===== config.mk =====
export PLATFORM = asap7
export DESIGN_NAME = us_interp
export DESIGN_NICKNAME = d
export VERILOG_FILES = /design/src/rtl/us_pkg.sv /design/src/rtl/us_phase_cnt.sv /design/src/rtl/us_interp.sv
export SDC_FILE = /design/constraint.sdc
export NUM_CORES = 1
export LEC_CHECK = 0
export CAP_MARGIN = 0
export CORE_MARGIN = 2
export CORE_UTILIZATION = 30
export CORNER = BC
export DETAILED_ROUTE_END_ITERATION = 8
export DONT_BUFFER_PORTS = 1
export PLACE_DENSITY = 0.52
export SYNTH_ARGS = -nofsm -noshare
export SYNTH_HDL_FRONTEND = slang
export SYNTH_SLANG_ARGS = --single-unit

===== constraint.sdc =====
# times in ps, capacitances in fF
create_clock -name clk -period 190 [get_ports clk]
set_clock_uncertainty 5 [all_clocks]
set_input_delay 38 -clock clk [delete_from_list [all_inputs] [get_ports clk]]
set_output_delay 38 -clock clk [all_outputs]
set_load 1 [all_outputs]

===== src/rtl/us_pkg.sv =====
// Shared types and helpers for the us_interp upsampler.
// Fill behaviour is selected at build time by US_HOLD_EN.
package us_pkg;

  localparam int DATA_W = 62;

  typedef struct packed {
    logic signed [DATA_W-1:0] re;
    logic signed [DATA_W-1:0] im;
  } cplx_t;

  typedef enum logic {
    IDLE,
    EMIT
  } us_state_t;

  function automatic int phase_w(int l);
    return (l > 1) ? $clog2(l) : 1;
  endfunction

endpackage


===== src/rtl/us_phase_cnt.sv =====
// Output phase counter for the upsampler: 0..L-1.
// load restarts at phase 0; adv steps and wraps only on the last phase.
module us_phase_cnt
  import us_pkg::*;
#(
  parameter int L = 30
) (
  input  logic                  clk,
  input  logic                  reset,
  input  logic                  load,
  input  logic                  adv,
  output logic [phase_w(L)-1:0] phase,
  output logic                  last
);

  localparam int PW = phase_w(L);

  logic [PW-1:0] r_phase;
  logic          w_last;

  assign w_last = (r_phase == PW'(L - 1));
  assign phase  = r_phase;
  assign last   = w_last;

  // Phase register: a new sample restarts, a transfer steps forward.
  always_ff @(posedge clk) begin
    if (reset || load) begin
      r_phase <= '0;
    end else if (adv) begin
      r_phase <= w_last ? '0 : r_phase + PW'(1);
    end
  end

endmodule


===== src/rtl/us_interp.sv =====
// Upsample-by-L for complex samples with valid/ready on both sides.
// US_HOLD_EN: fill phases repeat the held sample instead of 0+0j.
module us_interp
  import us_pkg::*;
#(
  parameter int W = DATA_W,
  parameter int L = 30
) (
  input  logic                clk,
  input  logic                reset,
  input  logic signed [W-1:0] in_real,
  input  logic signed [W-1:0] in_imag,
  input  logic                in_valid,
  output logic                in_ready,
  output logic signed [W-1:0] out_real,
  output logic signed [W-1:0] out_imag,
  output logic                out_valid,
  input  logic                out_ready,
  output logic                out_first
);

  localparam int PW = phase_w(L);

  if (L < 1) begin : g_bad_l
    $error("us_interp: L must be >= 1");
  end

  us_state_t           r_state;
  us_state_t           w_state_nx;
  logic signed [W-1:0] r_re;
  logic signed [W-1:0] r_im;
  logic signed [W-1:0] w_re_nx;
  logic signed [W-1:0] w_im_nx;
  logic signed [W-1:0] w_fill_re;
  logic signed [W-1:0] w_fill_im;
  logic [PW-1:0]       w_phase;
  logic                w_last;
  logic                w_out_valid;
  logic                w_in_xfer;
  logic                w_out_xfer;
  logic                w_adv;

  assign w_out_valid = (r_state == EMIT);
  assign in_ready    = !w_out_valid || (out_ready && w_last);
  assign w_in_xfer   = in_valid && in_ready;
  assign w_out_xfer  = w_out_valid && out_ready;
  assign w_adv       = w_out_xfer && !w_in_xfer;

  us_phase_cnt #(
    .L(L)
  ) u_phase (
    .clk  (clk),
    .reset(reset),
    .load (w_in_xfer),
    .adv  (w_adv),
    .phase(w_phase),
    .last (w_last)
  );

`ifdef US_HOLD_EN
  logic signed [W-1:0] r_hold_re;
  logic signed [W-1:0] r_hold_im;

  // Capture each accepted sample for the zero-order-hold fill.
  always_ff @(posedge clk) begin
    if (reset) begin
      r_hold_re <= '0;
      r_hold_im <= '0;
    end else if (w_in_xfer) begin
      r_hold_re <= in_real;
      r_hold_im <= in_imag;
    end
  end

  assign w_fill_re = r_hold_re;
  assign w_fill_im = r_hold_im;
`else
  assign w_fill_re = '0;
  assign w_fill_im = '0;
`endif

  // Next state and next output sample from the two handshakes.
  always_comb begin
    w_state_nx = r_state;
    w_re_nx    = r_re;
    w_im_nx    = r_im;
    unique case (r_state)
      IDLE: begin
        if (w_in_xfer) begin
          w_state_nx = EMIT;
          w_re_nx    = in_real;
          w_im_nx    = in_imag;
        end
      end
      EMIT: begin
        if (w_in_xfer) begin
          w_re_nx = in_real;
          w_im_nx = in_imag;
        end else if (w_out_xfer) begin
          if (w_last) begin
            w_state_nx = IDLE;
            w_re_nx    = '0;
            w_im_nx    = '0;
          end else begin
            w_re_nx = w_fill_re;
            w_im_nx = w_fill_im;
          end
        end
      end
    endcase
  end

  // State and output registers; stalls simply keep them.
  always_ff @(posedge clk) begin
    if (reset) begin
      r_state <= IDLE;
      r_re    <= '0;
      r_im    <= '0;
    end else begin
      r_state <= w_state_nx;
      r_re    <= w_re_nx;
      r_im    <= w_im_nx;
    end
  end

  assign out_valid = w_out_valid;
  assign out_real  = r_re;
  assign out_imag  = r_im;
  assign out_first = w_out_valid && (w_phase == '0);

endmodule

### Word level (Yosys, flattened, before mapping)

Index checks and enable logic that the tools add are counted.

| cells by class | value |
|---|---|
| add/sub/neg operators | 1 |
| eq/ne operators | 3 |
| mux-type cells | 13 |
| bitwise operators | 1 |
| reduce and logical (&&, ||, !) cells | 11 |

Operator list:

| operator | number |
|---|---|
| 2-to-1 mux 62 bit | 5 |
| one-hot mux 62 bit (2 select lines) | 2 |
| adder 5 x 1 -> 5 bit (second input constant) | 1 |
| equality test 5 bit (second input constant) | 1 |
| logical AND 1 bit | 5 |
| logical NOT 5 bit | 1 |
| 2-to-1 mux 5 bit | 1 |
| 2-to-1 mux 1 bit | 4 |
| inequality test 3 x 1 -> 1 bit (second input constant) | 1 |
| logical NOT 1 bit | 2 |
| logical OR 1 bit | 2 |
| inequality test 2 x 1 -> 1 bit (second input constant) | 1 |
| one-hot mux 1 bit (2 select lines) | 1 |
| AND reduction 2 bit | 1 |
| inverter 1 bit | 1 |

| word-level totals | value |
|---|---|
| register bits | 130 |
| input bits | 128 |
| output and inout port bits | 127 |
| logic and storage cells | 33 |

### Depth between registers and ports, before layout

Gate-level depths: netlist (run 1).

| logic depth | value |
|---|---|
| depth in word-level cells | 6 |
| depth in mapped cells | 6 |

### Modules after synthesis

Synthesis (run 1) repeated with hierarchy kept, for this count alone.

| unflattened totals | value |
|---|---|
| cells, all modules | 445 |
| area total of the unflattened synthesis | 66.616 sq um |

Modules (own cells, without submodules):

| module | instances | cells an instance | area an instance (sq um) | seq. area each (sq um) |
|---|---|---|---|---|
| us_interp | 1 | 414 | 62.942 | 36.450 |
| us_phase_cnt | 1 | 31 | 3.674 | 1.458 |

### Least setup slack after synthesis (run 1)

OpenSTA, ideal clock, no wires.

| timing | value |
|---|---|
| path type | reg2reg |
| start point | reg u_phase.r_phase[2], in the netlist u_phase.phase[2] |
| end point | reg r_im[29], in the netlist out_imag[29] |
| library setup time | 15.1 ps |
| arrival | 182.2 ps |
| data required time | 169.9 ps |
| path slack | -12.3 ps |
| cell stages (with the launch flop) | 7 |
| path through | DFFHQNx1 -> OR4x2 -> OAI21x1 -> AND3x4 -> BUFx12f -> BUFx12f -> AO22x2 |

| on the way | value |
|---|---|
| longest elaborated chain between the ends | 6 |
| elaborated cells between the ends (all ways) | 9 |
| classes of those cells | eq/ne (3); mux (2); reduce/logical (4) |

Ends and longest elaborated chain:

| what | RTL line | text |
|---|---|---|
| start, declared | us_phase_cnt.sv:18 | `logic [PW-1:0] r_phase;` |
| start signal, assigned | us_phase_cnt.sv:30 | `r_phase <= w_last ? '0 : r_phase + PW'(1);` |
| equality test 5 bit * | us_phase_cnt.sv:21 | `assign w_last = (r_phase == PW'(L - 1));` |
| logical AND 1 bit * | us_interp.sv:44 | `assign in_ready = !w_out_valid \|\| (out_ready && w_last);` |
| logical OR 1 bit * | us_interp.sv:44 |  |
| via in_ready | us_interp.sv:14 | `output logic in_ready,` |
| logical AND 1 bit * | us_interp.sv:45 | `assign w_in_xfer = in_valid && in_ready;` |
| 2-to-1 mux 62 bit, or another cell as far along | us_interp.sv:96 | `if (w_in_xfer) begin` |
| one-hot mux 62 bit (2 select lines) or AND reduction 2 bit (tied branches) | -- |  |
| end signal, assigned | us_interp.sv:122 | `r_im <= w_im_nx;` |
| end, declared | us_interp.sv:31 | `logic signed [W-1:0] r_im;` |

Mark *: on every way through the listed nets, which the timed path passes. The rest lies on a longest branch.
A chain may end at the register's enable or synchronous reset.

### Worst setup path after layout (run 1)

| timing | value |
|---|---|
| start point | reg u_phase.r_phase[2], in the netlist u_phase.phase[2] |
| end point | out out_first |

| on the way | value |
|---|---|
| longest elaborated chain between the ends | 2 |

Ends and longest elaborated chain:

| what | RTL line | text |
|---|---|---|
| logical NOT 5 bit | us_interp.sv:129 | `assign out_first = w_out_valid && (w_phase == '0);` |
| logical AND 1 bit | us_interp.sv:129 |  |
| end, declared | us_interp.sv:19 | `output logic out_first` |

No other way between the ends.

==> key figures, run 1 <==
Clock tree
  – Clock tree from TritonCTS: done
  – Maximum level of the CTS H-tree: 4
  – Number of clock buffers inserted by TritonCTS: 17
  – Source-to-sink clock delay at the later pin of the worst-skew pair: 63 ps
  – Deepest clock path buffer count: 2
  – Total number of clock tree sinks: 130
  – Clock transition at path regs: 11 ps
  – Root Driver: BUFx4

Timing
  – RSZ-0062 raised after global routing: yes
  – Hold slack: -17.4 ps
  – Number of setup violations in the final report: 84
  – Time the worst path needs with I/O delays and setup: 210 ps
  – Final TNS setup: -400 ps
  – Relative slew slack: 0.569
  – Number of endpoints with negative hold slack in the final report: 70
  – Peak clock frequency supported by timing: 4.76 GHz
  – Final setup margin: -20.1 ps
  – Tightest Pin Transition: 138 ps
  – Count of final max-slew check failures: 0
  – Crit share post-route: 1.11

Worst setup path
  – Maximum fanout along the worst path: 6
  – CP Class: reg2out
  – Category of the worst setup path launch point: flip-flop
  – Data arrival, critical path: 167 ps
  – Critical Path End Type: output port
  – Critical Path RT: 147 ps
  – R2R setup slack: -10 ps

Synth
  – Library cell with the highest instance count after synthesis: DFFHQNx1
  – Post-synthesis net count: 566
  – Largest cells by area after synthesis: DFFHQNx1 57%, AO22x2 13%, AO22x1 13%, INVx1 8.4%, BUFx12f 2.7%
  – Netlist area before placement: 67.1 um^2
  – Yosys warning count: 1
  – Sequential area share after synthesis: 0.565
  – Flip-flop and latch count after synthesis: 130
  – Asr flop ratio synth: 0
  – Ranking of synthesized cells by instance count: 130 x DFFHQNx1, 129 x INVx1, 64 x AO22x1, 60 x AO22x2, 19 x BUFx2
  – Number of distinct library cells after synthesis: 24
  – Cell taking the most area after synthesis: DFFHQNx1
  – Avg Synthesized Cell Area: 0.153 um^2
  – Post-synthesis instance total: 438
  – Share of Yosys cell area claimed by the top area cell type: 0.565
  – Most used flip-flop cell after synthesis: DFFHQNx1

Pwr
  – Total design power: 2740 uW
  – Worst voltage drop across the vdd grid: 9.43 mV
  – Leakage power figure: 0.0601 uW
  – Power per unit of standard cell area: 27,800 mW/mm^2

Placed design
  – # placed instances: 533
  – # port buffers: 0
  – Detailed placer's ending HPWL: 1.27 mm
  – Final weighted congestion in routability-driven placement: 0.543

Die
  – Number of I/O pins: 255
  – Core area: 217 um^2
  – Area of the die: 359 um^2
  – Die height: 19.0 um
  – Number of rows created at floorplan: 54
  – Die Width: 19.0 um
  – Initial cell density of the core: 0.310

Route
  – Total wire length: 2.12 mm
  – Number of antenna-violating nets in the routed design: 0
  – TritonRoute pass-1 iters: 3
  – Iteration-0 DRC Markers: 162
  – Post-DR vias/cell: 6.44
  – DRC violation count after routing: 0
  – Vias: 5,377
  – Routed length per placed instance: 2.54 um

Cells and area
  – Proportion of layout cells with a drive suffix above 1: 0.582
  – Final cell count without fillers: 835
  – Final Net Count: 842
  – Antenna diode count: 0
  – Signed area change from the synthesized netlist to the final layout: 47.0%
  – Filler Cells Inserted: 836

Global route
  – Total gr overflow: 0
  – Total routing resource utilization after global routing: 0.0561
  – Wire length of the first global-routing pass: 2.51 mm
  – Pin count of the biggest net entering global routing: 68
  – Via count of the first global-routing pass: 4,190

Outcome
  – Result of the run: complete, but fails checks
  – Failing checks: hold timing, setup timing

Run
  – Maximum capacitance violations: 0

Min path
  – Path type of the worst min-delay path: in2reg
sequential cells by signal (all words and copies together), names as in the netlist:
signal         flops
out_imag          62
out_real          62
u_phase.phase      5
out_valid          1
placed cells by master, fill, tap and decap left out, types with 2 or more instances in the layout:
cell type  instances
NAND2x1            2
BUFx2            243
AND3x1             2
BUFx16f            3
BUFx4f             4
NOR2x1             2
AO22x2            93
BUFx6f            15
BUFx24             4
INVx1            128
OR3x1              2
AND3x4             3
OAI21x1            3
BUFx10            16
AO22x1            31
OA21x2             3
DFFHQNx1         129
BUFx12             4
BUFx3             12
INVx3              4
BUFx12f            7
AND2x2             2
layout make-up:
class	instances	area, um^2	share of cell area
clock inverter	4	0.292	0.00296
inverter	129	5.66	0.0574
clock buffer	28	5.67	0.0575
sequential	130	37.9	0.385
tap	108	3.15	0.0319
multi-input combinational	155	21.3	0.216
timing repair buffer	281	24.6	0.249
power breakdown:
part	switching, uW	internal [uW]	total, uW
logic	149	196	345
registers	17.3	1110	1130
clock network	429	838	1270
metal layers:
layer  vias up  wire (um)  part of all wire  global-route usage
M1        1999          -                 -                   -
M2        2719        708              0.33               0.109
M3         535        860              0.41              0.0877
M4         124        396              0.19              0.0542
M5           0        152             0.072              0.0316
M6           0          0                 0                   0
M7           -          0                 0                   0
what timing repair did:
action / CTS / global route
cloned: 0 / 17
gates resized for setup: 0 / 80
setup buffers: 1 / 10
hold buffers: 114 / 140
endpoints found under the setup margin: 11 / 87
endpoints found under the hold margin: 127 / 128
pin swaps: 0 / 14
cell families (layout without fill, tap and decap cells):
group,after synthesis,after routing,share of synthesized area
flip-flops,130,130,0.565
AO/OA/AOI/OAI,134,134,0.273
buffers and inverters,155,442,0.132
AND/OR/NAND/NOR,18,20,0.0272
XOR/XNOR,1,1,0.00239
per-stage QoR:
stage | area, um^2 | util | setup WS [ps]
CTS | 83.5 | 0.385 | -23.0
global placement | 69.1 | 0.319 | -0.916
finish | 98.6 | 0.455 | -20.1
global route | 98.6 | 0.455 | -27.8
detailed placement | 69.1 | 0.319 | -3.59
floorplan | 67.1 | - | -8.67
worst max-delay path, cell delays in order, from the launching register on:
cell and delay [ps]:
DFFHQNx2 42, BUFx3 18, AND4x1 23, AND3x1 22
final timing paths:
kind | start | end | cells past startpoint
max | u_phase.phase[2]$_SDFFE_PP0P_ | out_first | 3
min | in_real[30] | out_real[30]$_SDFFE_PP0P_ | 2
max reg2reg | out_valid$_SDFF_PP0_ | out_real[19]$_SDFFE_PP0P_ | 5
min reg2reg | out_imag[8]$_SDFFE_PP0P_ | out_imag[8]$_SDFFE_PP0P_ | 2
Note: power is estimated with default switching activity, not from simulation.
==> run 2: changes to the inputs <==
--- a/config.mk
+++ b/config.mk
@@ -6,12 +6,14 @@
 export NUM_CORES = 1
 export LEC_CHECK = 0
 export CAP_MARGIN = 0
+export CELL_PAD_IN_SITES_DETAIL_PLACEMENT = 0
+export CELL_PAD_IN_SITES_GLOBAL_PLACEMENT = 1
 export CORE_MARGIN = 2
 export CORE_UTILIZATION = 30
 export CORNER = BC
 export DETAILED_ROUTE_END_ITERATION = 8
 export DONT_BUFFER_PORTS = 1
-export PLACE_DENSITY = 0.52
+export PLACE_DENSITY = 0.62
 export SYNTH_ARGS = -nofsm -noshare
 export SYNTH_HDL_FRONTEND = slang
 export SYNTH_SLANG_ARGS = --single-unit
==> key figures, run 2 (synthesis gave the netlist of run 1 again) <==
Outcome
  – Result of the run: complete, but fails checks
  – Failing checks: hold timing, setup timing

Placed design
  – Setup slack after placement: -4.49 ps
  – Final weighted congestion in routability-driven placement: 0.540
  – # port buffers: 0
  – Detailed placer's ending HPWL: 1.31 mm
  – Cell area reported after detailed placement: 68.9 um^2

Timing
  – Final TNS setup: -171 ps
  – Number of setup violations in the final report: 59
  – Time the worst path needs with I/O delays and setup: 208 ps
  – Count of final max-slew check failures: 0
  – Relative slew slack: 0.607
  – Crit share post-route: 1.09
  – Tightest Pin Transition: 126 ps
  – Peak clock frequency supported by timing: 4.81 GHz
  – Final setup margin: -17.7 ps
  – Hold slack: -15.3 ps
  – RSZ-0062 raised after global routing: yes
  – Number of endpoints with negative hold slack in the final report: 63

Worst setup path
  – Cell count of the worst reg-to-reg path: 7
  – Maximum fanout along the worst path: 6
  – R2R setup slack: -6 ps
  – Worst Setup EP: out_first
  – CP Class: reg2out
  – Launch point of the worst path: u_phase.phase[2]$_SDFFE_PP0P_
  – Reg2reg end: out_imag[42]$_SDFFE_PP0P_
  – Category of the worst setup path launch point: flip-flop
  – Critical R2R Launch: u_phase.phase[2]$_SDFFE_PP0P_
  – Critical Path RT: 147 ps
  – Data arrival, critical path: 165 ps
  – Critical Path End Type: output port

Cells and area
  – Post-route cell area: 95.8 um^2
  – Antenna diode count: 0
  – Filler Cells Inserted: 859
  – Most common library cell in the layout ignoring fill and taps: BUFx2
  – Top library cells by usage in the layout, fill and taps aside: 263 x BUFx2, 129 x DFFHQNx1, 128 x INVx1
  – Final Net Count: 843
  – Area taken by flip-flops and latches: 37.9 um^2
  – Proportion of layout cells with a drive suffix above 1: 0.550
  – Area occupied by multi-input gates: 20.8 um^2
  – Signed area change from the synthesized netlist to the final layout: 42.8%

Pwr
  – Power per unit of standard cell area: 26,800 mW/mm^2
  – Net switching power: 563 uW
  – Internal power: 2000 uW
  – Sequential Power Share: 0.440
  – Total design power: 2560 uW
  – Proportion of total power due to net switching: 0.220
  – Clock share of power: 0.435
  – Share of total power in combinational logic: 0.125
  – Worst voltage drop across the vdd grid: 7.04 mV
  – Leakage power figure: 0.0561 uW

Die
  – Initial cell density of the core: 0.310
  – Area of the die: 359 um^2
  – Core area: 217 um^2
  – Number of rows created at floorplan: 54
  – Die Width: 19.0 um
  – Die height: 19.0 um
  – Number of I/O pins: 255

Clock tree
  – Total number of clock tree sinks: 130
  – Number of clock buffers inserted by TritonCTS: 17
  – Source-to-sink clock delay at the later pin of the worst-skew pair: 61 ps
  – Root Driver: BUFx4
  – Clock transition at path regs: 11 ps
  – Clock tree from TritonCTS: done
  – Deepest clock path buffer count: 2
  – Maximum level of the CTS H-tree: 4

Global route
  – Total gr overflow: 0
  – Total routing resource utilization after global routing: 0.0576
  – Wire length of the first global-routing pass: 2.58 mm
  – Pin count of the biggest net entering global routing: 69
  – Via count of the first global-routing pass: 4,316

Route
  – M2 wire length: 681 um
  – M4 routed wirelength: 429 um
  – Iteration-0 DRC Markers: 105
  – Number of antenna-violating nets in the routed design: 0
  – Total wire length: 2.09 mm
  – DRC violation count after routing: 0
  – M3 routed wirelength: 834 um
  – Post-DR vias/cell: 6.45
  – Vias: 5,382
  – Routed length per placed instance: 2.50 um
  – TritonRoute pass-1 iters: 4

Min path
  – Path type of the worst min-delay path: in2reg

Run
  – Maximum capacitance violations: 0
==> run 2: cell count changes in the layout (fill, tap and decap cells not counted), sizes merged <==
cell	delta
INV	-2
BUF	+3
AND3	-1
==> run 2: what timing repair did <==
| action | CTS | global route |
|---|---|---|
| gates resized for setup | 6 | 22 |
| setup buffers | 5 | 4 |
| endpoints found under the setup margin | 55 | 84 |
| cloned | 2 | 6 |
| hold buffers | 115 | 141 |
| hold endpoints to repair | 127 | 127 |
| pin swaps | 2 | 7 |
==> run 2: per-stage QoR <==
step                      cells  utilization
final                       835        0.442
after CTS                   685        0.386
after floorplan             438            -
after global placement      532        0.318
after global routing        835        0.442
after detailed placement    532        0.318
==> run 2: layout make-up <==
cell class,instances,area share
clock inverter,2,0.00152
multi-input combinational,154,0.217
inverter,129,0.0591
tap,108,0.0329
sequential,130,0.396
timing repair buffer,283,0.241
clock buffer,29,0.0524
==> run 2: power by group through the flow <==
stage | clock [uW] | sequential (uW) | combinational (uW)
after floorplan | 0 | 1160 | 157
after global placement | 0 | 1160 | 172
after detailed placement | 0 | 1160 | 173
after CTS | 1130 | 1130 | 237
after global routing | 1160 | 1130 | 336
final | 1120 | 1130 | 321
==> run 2: layer usage <==
metal  share of wire  track usage  vias to the layer above
M7                 0            0                        -
M6                 0            0                        0
M5             0.067       0.0302                        0
M4              0.21       0.0569                      145
M3              0.40       0.0902                      558
M2              0.33        0.113                     2681
M1                 -            -                     1998
==> run 2: worst min-delay path by stage <==
stage                     start                        end  depth (start not counted)
global route        in_real[30]  out_real[30]$_SDFFE_PP0P_                          2
detailed placement        reset       out_valid$_SDFF_PP0_                          1
finish              in_real[39]  out_real[39]$_SDFFE_PP0P_                          2
floorplan                 reset       out_valid$_SDFF_PP0_                          1
global placement          reset       out_valid$_SDFF_PP0_                          1
CTS                 in_real[19]  out_real[19]$_SDFFE_PP0P_                          1
==> run 2: critical path, stage by stage (launching register included) <==
cell      delay [ps]
DFFHQNx2          41
BUFx3             18
AND4x1            23
AND3x1            21
==> run 3: changes to the inputs <==
--- a/config.mk
+++ b/config.mk
@@ -9,11 +9,12 @@
 export CELL_PAD_IN_SITES_DETAIL_PLACEMENT = 0
 export CELL_PAD_IN_SITES_GLOBAL_PLACEMENT = 1
 export CORE_MARGIN = 2
-export CORE_UTILIZATION = 30
+export CORE_UTILIZATION = 43
 export CORNER = BC
 export DETAILED_ROUTE_END_ITERATION = 8
 export DONT_BUFFER_PORTS = 1
-export PLACE_DENSITY = 0.62
+export PLACE_DENSITY = 0.81
+export SETUP_SLACK_MARGIN = 20.0
 export SYNTH_ARGS = -nofsm -noshare
 export SYNTH_HDL_FRONTEND = slang
 export SYNTH_SLANG_ARGS = --single-unit
==> key figures, run 3 (synthesis gave the netlist of run 1 again) <==
Clock tree
  – Deepest clock path buffer count: 2
  – Source-to-sink clock delay at the later pin of the worst-skew pair: 61 ps
  – Clock transition at path regs: 13 ps
  – Clock tree from TritonCTS: done
  – Total number of clock tree sinks: 130
  – Maximum level of the CTS H-tree: 4
  – Root Driver: BUFx4
  – Number of clock buffers inserted by TritonCTS: 17

Route
  – TritonRoute pass-1 iters: 4
  – Post-DR vias/cell: 6.65
  – Iteration-0 DRC Markers: 140
  – Number of antenna-violating nets in the routed design: 0
  – Vias: 5,635
  – Routed length per placed instance: 2.61 um
  – Total wire length: 2.21 mm
  – DRC violation count after routing: 0

Placed design
  – Setup slack after placement: 10.1 ps
  – # placed instances: 521
  – # port buffers: 0
  – Cell area reported after detailed placement: 68.7 um^2
  – Final weighted congestion in routability-driven placement: 0.588
  – Detailed placer's ending HPWL: 1.29 mm

Worst setup path
  – CP Class: reg2out
  – Cell count of the worst reg-to-reg path: 8
  – Maximum fanout along the worst path: 2
  – Critical Path RT: 147 ps
  – Category of the worst setup path launch point: flip-flop
  – R2R setup slack: -16 ps
  – Reg2reg end: out_real[50]$_SDFFE_PP0P_
  – Critical Path End Type: output port
  – Data arrival, critical path: 166 ps
  – Critical R2R Launch: u_phase.phase[2]$_SDFFE_PP0P_

Cells and area
  – Filler Cells Inserted: 552
  – Proportion of layout cells with a drive suffix above 1: 0.637
  – Final cell count without fillers: 847
  – Top library cells by usage in the layout, fill and taps aside: 263 x BUFx2, 129 x INVx1, 129 x DFFHQNx1
  – Antenna diode count: 0
  – Post-route cell area: 101 um^2
  – Most common library cell in the layout ignoring fill and taps: BUFx2
  – Final Net Count: 872
  – Signed area change from the synthesized netlist to the final layout: 50.0%
  – Post-layout utilization of the core: 0.667

Pwr
  – Net switching power: 605 uW
  – Proportion of total power due to net switching: 0.214
  – Clock share of power: 0.472
  – Sequential Power Share: 0.398
  – Share of total power in combinational logic: 0.130
  – Power per unit of standard cell area: 28,100 mW/mm^2
  – Internal power: 2230 uW
  – Leakage power figure: 0.0626 uW
  – Worst voltage drop across the vdd grid: 9.31 mV

Global route
  – Via count of the first global-routing pass: 4,617
  – Wire length of the first global-routing pass: 2.74 mm
  – Pin count of the biggest net entering global routing: 40
  – Total gr overflow: 0
  – Total routing resource utilization after global routing: 0.0828

Die
  – Area of the die: 272 um^2
  – Die height: 16.5 um
  – Number of I/O pins: 255
  – Number of rows created at floorplan: 45
  – Die Width: 16.5 um
  – Initial cell density of the core: 0.445
  – Core area: 151 um^2

Min path
  – Hold path startpoint: in_imag[18]
  – Worst Hold Path Cells: 2
  – Hold-critical path endpoint: out_imag[18]$_SDFFE_PP0P_
  – Path type of the worst min-delay path: in2reg

Timing
  – Hold slack: -16.4 ps
  – Peak clock frequency supported by timing: 4.80 GHz
  – Final TNS setup: -911 ps
  – Number of endpoints with negative hold slack in the final report: 60
  – Time the worst path needs with I/O delays and setup: 209 ps
  – Tightest Pin Transition: 69.5 ps
  – Relative slew slack: 0.783
  – Crit share post-route: 1.10
  – Final setup margin: -18.5 ps
  – Count of final max-slew check failures: 0
  – Number of setup violations in the final report: 100
  – RSZ-0062 raised after global routing: yes

Outcome
  – Failing checks: hold timing, setup timing
  – Result of the run: complete, but fails checks

Run
  – Maximum capacitance violations: 0
==> run 3: metrics by stage <==
step           total power [uW]  hold WS (ps)
6_report                   2830         -16.4
5_1_grt                    2890         -18.9
4_1_cts                    2760         -28.3
3_5_place_dp               1330          28.4
3_3_place_gp               1330          28.3
2_1_floorplan              1310          27.7
==> run 3: layout make-up <==
type                            instances  area, um^2  area share
Inverter                              129        5.64      0.0561
Clock inverter                          2       0.175     0.00174
Tap cell                               90        2.62      0.0261
Multi-Input combinational cell        155        21.7       0.216
Clock buffer                           30        6.18      0.0614
Sequential cell                       130        37.9       0.377
Timing Repair Buffer                  311        26.4       0.262
==> run 3: layer usage <==
metal | track usage | vias up | routed length [um] | share of wire
M3 | 0.134 | 620 | 938 | 0.42
M7 | 0.000639 | - | 0 | 0
M6 | 0.000925 | 0 | 0 | 0
M2 | 0.161 | 2799 | 647 | 0.29
M5 | 0.0481 | 2 | 187 | 0.084
M4 | 0.0707 | 155 | 438 | 0.20
M1 | - | 2059 | - | -
==> run 3: power by group through the flow <==
stage	Combinational (uW)	Clock (uW)	Sequential, uW
after floorplan	157	0	1160
after global placement	171	0	1160
after detailed placement	173	0	1160
after CTS	285	1340	1130
after global routing	381	1380	1130
final	367	1340	1130
==> run 3: worst max-delay path by stage <==
stage / start / end / slack (ps) / cells after the start
finish: u_phase.phase[2]$_SDFFE_PP0P_ / in_ready / -19 / 3
global route: u_phase.phase[2]$_SDFFE_PP0P_ / in_ready / -24 / 3
CTS: u_phase.phase[2]$_SDFFE_PP0P_ / out_first / -20 / 3
detailed placement: u_phase.phase[2]$_SDFFE_PP0P_ / out_real[26]$_SDFFE_PP0P_ / 10 / 5
global placement: u_phase.phase[2]$_SDFFE_PP0P_ / out_imag[30]$_SDFFE_PP0P_ / 11 / 5
floorplan: u_phase.phase[2]$_SDFFE_PP0P_ / out_imag[29]$_SDFFE_PP0P_ / -9 / 6
==> run 3: worst max-delay path: stages, from the launching register on <==
cell	delay [ps]
DFFHQNx2	44
OR4x2	32
OAI21x1	12
BUFx3	17
==> run 3: timing repair <==
| item | in CTS | in global routing |
|---|---|---|
| gates cloned | 16 | 0 |
| hold buffers | 117 | 143 |
| resized for setup | 104 | 23 |
| endpoints found under the setup margin | 122 | 126 |
| setup buffers | 12 | 6 |
| endpoints found under the hold margin | 127 | 127 |
| pin swaps | 5 | 8 |
